$ cat config.mk
export PLATFORM = asap7
export DESIGN_NAME = instruction_fetch
export DESIGN_NICKNAME = d
export VERILOG_FILES = /design/src/rtl/instruction_fetch_pkg.sv /design/src/rtl/instruction_fetch_event_counter.sv /design/src/rtl/instruction_fetch.sv
export SDC_FILE = /design/constraint.sdc
export NUM_CORES = 1
export LEC_CHECK = 0
export ABC_CLOCK_PERIOD_IN_PS = 500
export BUFFER_PORTS_ARGS = -buffer_cell BUFx2_ASAP7_75t_R
export CELL_PAD_IN_SITES_DETAIL_PLACEMENT = 0
export CELL_PAD_IN_SITES_GLOBAL_PLACEMENT = 1
export CORE_MARGIN = 0.5
export CORE_UTILIZATION = 40
export CORNER = BC
export CTS_CLUSTER_SIZE = 16
export DETAILED_ROUTE_END_ITERATION = 7
export PLACE_DENSITY_LB_ADDON = 0.1
export SLEW_MARGIN = 20
export SYNTH_ARGS = -nofsm -noshare
export SYNTH_HDL_FRONTEND = slang
export SYNTH_HIERARCHICAL = 1
export SYNTH_MINIMUM_KEEP_SIZE = 0
export SYNTH_SLANG_ARGS = --single-unit
$ cat constraint.sdc
# times in ps, capacitances in fF
create_clock -name clk -period 500 [get_ports clk]
set_clock_uncertainty 15 [all_clocks]
set_input_delay 75 -clock clk [delete_from_list [all_inputs] [get_ports clk]]
set_output_delay 75 -clock clk [all_outputs]
set_load 5 [all_outputs]
$ cat src/rtl/instruction_fetch_pkg.sv
// Shared encodings for the fetch stage: FSM state codes and the reset NOP.
package instruction_fetch_pkg;

    typedef enum logic [2:0] {
        ST_BOOT  = 3'd0,
        ST_REQ   = 3'd1,
        ST_WAIT  = 3'd2,
        ST_EXEC  = 3'd3,
        ST_FAULT = 3'd4
    } fetch_state_e;

    // addi x0,x0,0 -- harmless instruction shown to decode before the first fetch.
    localparam logic [31:0] NOP_INSTR_DEFAULT = 32'h0000_0013;

    // A fetch address must be word aligned; anything else is a fault.
    function automatic logic is_misaligned(input logic [31:0] addr);
        return addr[1:0] != 2'b00;
    endfunction

endpackage

$ cat src/rtl/instruction_fetch_event_counter.sv
// Enable-driven wrapping event counter (retired instructions, cycles, perf events).
module event_counter #(
    parameter int WIDTH = 32
) (
    input  logic             clk,
    input  logic             rst_n,
    input  logic             en_i,
    output logic [WIDTH-1:0] count_o
);

    logic [WIDTH-1:0] count_q;

    // Count one event per enabled cycle; wraps naturally at 2^WIDTH.
    always_ff @(posedge clk or negedge rst_n) begin
        if (!rst_n) begin
            count_q <= '0;
        end else if (en_i) begin
            count_q <= count_q + {{(WIDTH-1){1'b0}}, 1'b1};
        end
    end

    assign count_o = count_q;

endmodule

$ cat src/rtl/instruction_fetch.sv
// Fetch stage: owns the PC, fetches one word per instruction over a req/ready +
// rvalid handshake, presents it to decode, applies branch redirects and counts
// retired instructions.
module instruction_fetch
    import instruction_fetch_pkg::*;
#(
    parameter logic [31:0] RESET_PC  = 32'h0000_0000,
    parameter logic [31:0] NOP_INSTR = NOP_INSTR_DEFAULT
) (
    input  logic        clk,
    input  logic        rst_n,
    output logic        imem_req,
    output logic [31:0] imem_addr,
    input  logic        imem_ready,
    input  logic        imem_rvalid,
    input  logic [31:0] imem_rdata,
    input  logic        branch_taken,
    input  logic [31:0] branch_target,
    input  logic        hold,
    output logic [31:0] pc,
    output logic [31:0] pc_plus4,
    output logic [31:0] instruction,
    output logic        stale,
    output logic        fetch_err,
    output logic [31:0] instret
);

    fetch_state_e state_q, state_d;
    logic [31:0]  pc_q, pc_d;
    logic [31:0]  instr_q, instr_d;
    logic         err_q, err_d;
    logic         retire;
    logic [31:0]  next_pc;

    // hold wins over branch_taken: a frozen instruction must not redirect.
    assign next_pc = branch_taken ? branch_target : pc_q + 32'd4;

    // State, PC, instruction and fault registers.
    always_ff @(posedge clk or negedge rst_n) begin
        if (!rst_n) begin
            state_q <= ST_BOOT;
            pc_q    <= RESET_PC;
            instr_q <= NOP_INSTR;
            err_q   <= 1'b0;
        end else begin
            state_q <= state_d;
            pc_q    <= pc_d;
            instr_q <= instr_d;
            err_q   <= err_d;
        end
    end

    // Next-state and handshake/output decode.
    always_comb begin
        state_d  = state_q;
        pc_d     = pc_q;
        instr_d  = instr_q;
        err_d    = err_q;
        imem_req = 1'b0;
        stale    = 1'b1;
        retire   = 1'b0;
        unique case (state_q)
            ST_BOOT: begin
                state_d = ST_REQ;
            end
            ST_REQ: begin
                // Address comes straight from pc_q, so it is stable until accepted.
                imem_req = 1'b1;
                if (imem_ready) begin
                    state_d = ST_WAIT;
                end
            end
            ST_WAIT: begin
                if (imem_rvalid) begin
                    instr_d = imem_rdata;
                    state_d = ST_EXEC;
                end
            end
            ST_EXEC: begin
                if (!hold) begin
                    stale  = 1'b0;
                    retire = 1'b1;
                    if (is_misaligned(next_pc)) begin
                        // Faulting redirect retires the current instruction but
                        // leaves pc on it for diagnosis.
                        err_d   = 1'b1;
                        state_d = ST_FAULT;
                    end else begin
                        pc_d    = next_pc;
                        state_d = ST_REQ;
                    end
                end
            end
            ST_FAULT: begin
                state_d = ST_FAULT;
            end
            default: begin
                state_d = ST_BOOT;
            end
        endcase
    end

    event_counter #(.WIDTH(32)) u_instret (
        .clk     (clk),
        .rst_n   (rst_n),
        .en_i    (retire),
        .count_o (instret)
    );

    assign imem_addr   = pc_q;
    assign pc          = pc_q;
    assign pc_plus4    = pc_q + 32'd4;
    assign instruction = instr_q;
    assign fetch_err   = err_q;

endmodule

==> metrics, run 1 <==
DR vias=between 6000 and 7000; GRT Util Overall=under 10%; Max Used Layer=M5; Worst Setup End Kind=output pin; R2R cell count=6; Worst-Margin Slew=about 230 ps; DR vias/cell=~6.6; number of I/O port buffers=232; part of the cycle the worst path needs=between 80 and 90%; Clock Sinks=100; Critical Path Sink=pc_plus4[28]; largest net degree at the start of global routing=65; Max Clk Rate=2.27 GHz; initial drt markers=~170; TritonCTS Buffers=9; prevailing post-synth register cell=DFFASRHQNx1; max cap viols=0; Ports=roughly 230; Antenna Cells=0; crit path launch=imem_addr[2]$_DFFE_PN0P_; power density over the cells=approximately 4700 nW/um2; CP Class=flip-flop to output pin; routed len/inst=between 1.5 and 2 um; # fillers=1244; post_cts resized=0; Area after DPL=around 110 um2; type of origin of the critical path=flip-flop; Die Ht=roughly 16 um; Min Hold Slack=between 15 and 20 ps; Placer Congestion=approximately 0.55; clk buf depth=2; vias in the first global route=approximately 6600; Netlist cell types=36; Synth Area per Inst=between 0.1 and 0.15 um2; # rows=54; clock edge transition at the registers on the reported setup and hold paths=about 24 ps; M3 WL=between 1 and 1.5 mm; hold_buf cts=0; layout net count=between 1000 and 1500; post-route cell area=around 110 um2; Antenna Nets Post-Route=0; CTS HTree Levels=3; Crit Reg-Reg Startpoint=state_q[1]$_DFFE_PN0P_; post-CTS setup buffers=0; area delta synth->final=23.7%; WL M4=approximately 180 um; FF-to-FF setup slack=about 170 ps; DRC viols=0; critical path arrival=roughly 350 ps; Req. time, crit path=approximately 410 ps; worst reg2reg path endpoint=imem_addr[11]$_DFFE_PN0P_; Worst Hold Class=primary input to flip-flop; latest clock arrival within the worst-skew pair=a little over 50 ps; CP Max Fanout=17; starting density of the core=between 40% and 50%; share of post-route cells with drive strength above 1=39.3%; YS warnings=33; RSZ-0062 raised after global routing=no; final setup violation count=0; drt pass-1 iters=4; final hold viol count=0; Mapped Cells=between 600 and 700; gr ovfl total=0; CTS tree=built; Final HPWL DP=~1.5 mm; TNS Setup=0 ps; drt total wl=roughly 2.0 mm; status=finished clean; Die Wd=roughly 16 um; Final Util=between 50% and 60%; Post-Syn Area=between 80 and 90 um2; Slew headroom=26.8%; Max Slew Vio Count=0; Final Critical Period=roughly 440 ps; Leak Pwr=63.3 nW; flops & latches, synth=100; asr flop ratio synth=100%; worst vdd ir=around 1600 uV; M2 Wirelength=~740 um; DIE AREA=approximately 250 um2; CTS Root Cell=BUFx4; Seq/Total Area, Yosys=43.0%; Placeable Area=216 um2; first-pass GRT wire length=between 3 and 4 mm
==> metrics by stage <==
step	setup WS (ps)	power, mW	std cells
after floorplan	173	0.321	753
after global placement	121	0.355	1028
after detailed placement	119	0.355	1028
after CTS	59.8	0.513	1044
after global routing	47.1	0.525	1044
final	59.8	0.508	1044
==> where the power goes <==
group / switching (mW) / internal, mW
Combinational: 0.0581 / 0.0388
Sequential: 0.0112 / 0.239
Clock: 0.106 / 0.0550
Total: 0.176 / 0.333
==> Yosys cell counts, drive strengths merged (4+ instances only) <==
cell	n	area share, %
AND3	8	0.79
OR4	49	5.8
OA21	17	2.0
OR2	14	1.4
BUF	68	6.0
AOI22	4	0.66
NAND2	20	2.0
OR5	11	1.5
OAI21	11	1.5
OA211	13	1.7
DFFASRHQN	100	43
NOR2	49	4.9
OR3	48	4.9
AO21	43	4.3
AND2	18	1.8
XNOR2	42	7.7
AOI21	9	1.2
INV	106	5.3
AND4	5	0.58
==> worst max-delay path: stages, from the launching register on <==
cell and delay, ps:
DFFASRHQNx1 58, OR4x1 51, OR4x1 74, OR4x2 52, NOR2x1 13, XNOR2x2 26
BUFx2 19
==> cells in the final DEF (no fill, tap or decap), types with 13 or more instances in the layout <==
cell / n
BUFx2: 234
INVx1: 104
DFFASRHQNx1: 100
TIEHIx1: 100
NOR2x1: 49
OR3x1: 46
OR4x1: 44
AO21x1: 43
XNOR2x2: 40
NAND2x1: 20
AND2x2: 18
OA21x2: 17
OR2x2: 14
OA211x2: 13
==> final cells by class <==
type                            count  area, um2  area share (%)
Multi-Input combinational cell    379       40.3            36.9
Tap cell                          108       3.15            2.89
Inverter                          106       4.67            4.28
Clock buffer                       11       1.06           0.975
Timing Repair Buffer              235       17.2            15.8
Sequential cell                   100       37.9            34.7
Clock inverter                      5      0.437           0.401
Tie cell                          100       4.37            4.01
==> routing by layer <==
metal,global-route usage [%],up-vias
M4,2.85,142
M5,3.53,0
M3,19.9,454
M6,0,0
M7,0,-
M1,-,2584
M2,21.4,3677
==> registers in the layout, summed over array words and instances, names as in the netlist <==
register           flops
imem_addr             32
instruction           32
u_instret/count_o     32
state_q                3
fetch_err              1
==> cells by family after synthesis <==
logic type,count (synthesis),synth area share (%)
AO/OA/AOI/OAI,109,13.4
other,2,0.0991
XOR/XNOR,43,7.85
AND/OR/NAND/NOR,227,24.4
buffers and inverters,174,11.3
flip-flops,100,43.0
==> how the worst min path moves through the flow <==
stage | cells past startpoint | to | startpoint | slack [ps]
2_1_floorplan | 1 | fetch_err$_DFFE_PN0P_ | fetch_err$_DFFE_PN0P_ | 21
4_1_cts | 2 | instruction[29]$_DFFE_PN0P_ | imem_rdata[29] | 18
6_report | 2 | instruction[21]$_DFFE_PN0P_ | imem_rdata[21] | 19
5_1_grt | 2 | instruction[16]$_DFFE_PN0P_ | imem_rdata[16] | 16
3_3_place_gp | 1 | fetch_err$_DFFE_PN0P_ | fetch_err$_DFFE_PN0P_ | 22
3_5_place_dp | 1 | fetch_err$_DFFE_PN0P_ | fetch_err$_DFFE_PN0P_ | 23
(Power assumes the default switching activity.)
==> inputs of run 2 (changes only) <==
--- a/config.mk
+++ b/config.mk
@@ -16,2 +16,3 @@
 export DETAILED_ROUTE_END_ITERATION = 7
+export GPL_ROUTABILITY_DRIVEN = 0
 export PLACE_DENSITY_LB_ADDON = 0.1
--- a/constraint.sdc
+++ b/constraint.sdc
@@ -5,2 +5,2 @@
 set_output_delay 75 -clock clk [all_outputs]
-set_load 5 [all_outputs]
+set_load 2 [all_outputs]
==> run 2 against run 1 <==
Global-route usage is 0.069 points higher. Total power increased by 4.7%. Count of clock-buffer cells in the layout increased by 2. Critical endpoint is now pc_plus4[18].
==> metrics, run 2 (same netlist as run 1, synthesis figures left out) <==
Comb pwr share=15.6% (-3.5 points); CTS tree=built; vias in the first global route=6583 (+0.47%); Worst-Margin Slew=235 ps (+0.976 ps); starting density of the core=40.9% (unchanged); Die Ht=15.9 um (unchanged); worst vdd ir=1500 uV (-3.9%); Placeable Area=216 um2 (unchanged); initial drt markers=138 (-18%); DIE AREA=251 um2 (unchanged); CP Max Fanout=15 (-2); share of post-route cells with drive strength above 1=39.4% (+0.065 points); latest clock arrival within the worst-skew pair=51 ps (about the same); # rows=54 (unchanged); Ports=233 (unchanged); Antenna Nets Post-Route=0 (unchanged); post-CTS setup buffers=0 (unchanged); Clock power frac=37.4% (+5.7 points); Final HPWL DP=1.54 mm (+0.21%); DR vias/cell=6.58 (+0.11%); RSZ-0062 raised after global routing=no; DR vias=6871 (+0.20%); critical path arrival=311 ps (-39 ps); worst reg2reg path endpoint=imem_addr[28]$_DFFE_PN0P_; FF-to-FF setup slack=176 ps (+3 ps); Sw Share=30.5% (-4.1 points); GRT Util Overall=9.80% (+0.069 points); Worst Hold Class=primary input to flip-flop; max cap viols=0 (unchanged); Crit Reg-Reg Startpoint=state_q[1]$_DFFE_PN0P_; Die Wd=15.9 um (unchanged); routed len/inst=1.93 um (-0.74%); Hold Path Stages=2 (unchanged); layout net count=1002 (+0.10%); power density over the cells=4850 nW/um2 (+4.1%); Max Slew Vio Count=0 (unchanged); Req. time, crit path=410 ps (about the same); TritonCTS Buffers=9 (unchanged); area delta synth->final=24.4%; Worst Hold Launch=imem_rdata[17]; most frequent cells in the layout=BUFx2 (232), INVx1 (104), DFFASRHQNx1 (100), TIEHIx1 (100), NOR2x1 (49); P_sw=162 uW (-7.6%); Max Clk Rate=2.49 GHz (+9.7%); TNS Setup=0 ps (unchanged); clk buf depth=2 (unchanged); Clock Sinks=100 (unchanged); hold path endpoint=instruction[17]$_DFFE_PN0P_; DRC viols=0 (unchanged); Tot Pwr=532 uW (+4.7%); type of origin of the critical path=flip-flop; final setup violation count=0 (unchanged); internal power=370 uW (+11%); gr ovfl total=0 (unchanged); status=finished clean; final hold viol count=0 (unchanged); part of the cycle the worst path needs=80.3% (-7.8 points); Slew headroom=26.5% (-0.30 points); largest net degree at the start of global routing=65 (unchanged); CP Class=flip-flop to output pin; Final Critical Period=401 ps (-39.0 ps); post_cts resized=0 (unchanged); hold_buf cts=0 (unchanged); drt total wl=2.01 mm (-0.64%); Antenna Cells=0 (unchanged); clock edge transition at the registers on the reported setup and hold paths=24 ps (about the same); R2R cell count=6 (unchanged); CTS HTree Levels=3 (unchanged); Seq pwr share=47.0% (-2.2 points); commonest non-fill, non-tap cell in the layout=BUFx2; Leak Pwr=64.1 nW (+1.4%); CTS Root Cell=BUFx4; drt pass-1 iters=4 (unchanged); number of I/O port buffers=232 (unchanged); first-pass GRT wire length=3.17 mm (+1.4%); Worst Setup End Kind=output pin
-- run 2: through the flow --
| step | setup slack (ps) | utilization (%) | cells | cell area [um2] | hold slack (ps) |
|---|---|---|---|---|---|
| 2_1_floorplan | 187 | - | 753 | 92.5 | 20.9 |
| 3_3_place_gp | 163 | 50.0 | 1029 | 108 | 22.7 |
| 3_5_place_dp | 160 | 50.0 | 1029 | 108 | 23.1 |
| 4_1_cts | 101 | 50.9 | 1045 | 110 | 17.5 |
| 5_1_grt | 89.2 | 50.9 | 1045 | 110 | 16.1 |
| 6_report | 98.7 | 50.9 | 1045 | 110 | 19.8 |
-- run 2: worst max path at each step --
stage | from | to | slack [ps]
after floorplan | imem_addr[2]$_DFFE_PN0P_ | pc_plus4[28] | 187
after global placement | imem_addr[2]$_DFFE_PN0P_ | pc_plus4[18] | 163
after detailed placement | imem_addr[2]$_DFFE_PN0P_ | pc_plus4[18] | 160
after CTS | imem_addr[2]$_DFFE_PN0P_ | pc_plus4[18] | 101
after global routing | imem_addr[2]$_DFFE_PN0P_ | pc_plus4[18] | 89
final | imem_addr[2]$_DFFE_PN0P_ | pc_plus4[18] | 99
-- run 2: critical path, cell delays in order, from the launching register on --
cell,delay (ps)
DFFASRHQNx1,58
OR4x1,51
OR4x1,37
BUFx3,27
OR4x1,40
INVx1,15
AOI21x1,8
BUFx2,18
-- run 2: power groups by stage --
stage                     logic, mW  clock network [mW]  registers (mW)
after CTS                    0.0834               0.203           0.250
after global placement       0.0832                   0           0.258
after detailed placement     0.0832                   0           0.258
final                        0.0830               0.199           0.250
after floorplan              0.0523                   0           0.254
after global routing         0.0876               0.212           0.251
-- run 2: layout make-up --
class	count	area, um2
multi-input combinational	379	40.3
fill	1239	106
tap	108	3.15
tie	100	4.37
sequential	100	37.9
inverter	106	4.67
clock buffer	13	1.74
timing repair buffer	236	17.4
clock inverter	3	0.277
-- run 2: metal layers --
layer / part of all wire [%] / vias to the layer above / wire, um / GRT usage (%)
M7: 0 / - / 0 / 0
M6: 0 / 0 / 0 / 0
M5: 5.2 / 0 / 104 / 3.63
M4: 9.3 / 143 / 188 / 2.98
M3: 49 / 467 / 977 / 19.5
M2: 37 / 3674 / 744 / 22.0
M1: - / 2587 / - / -
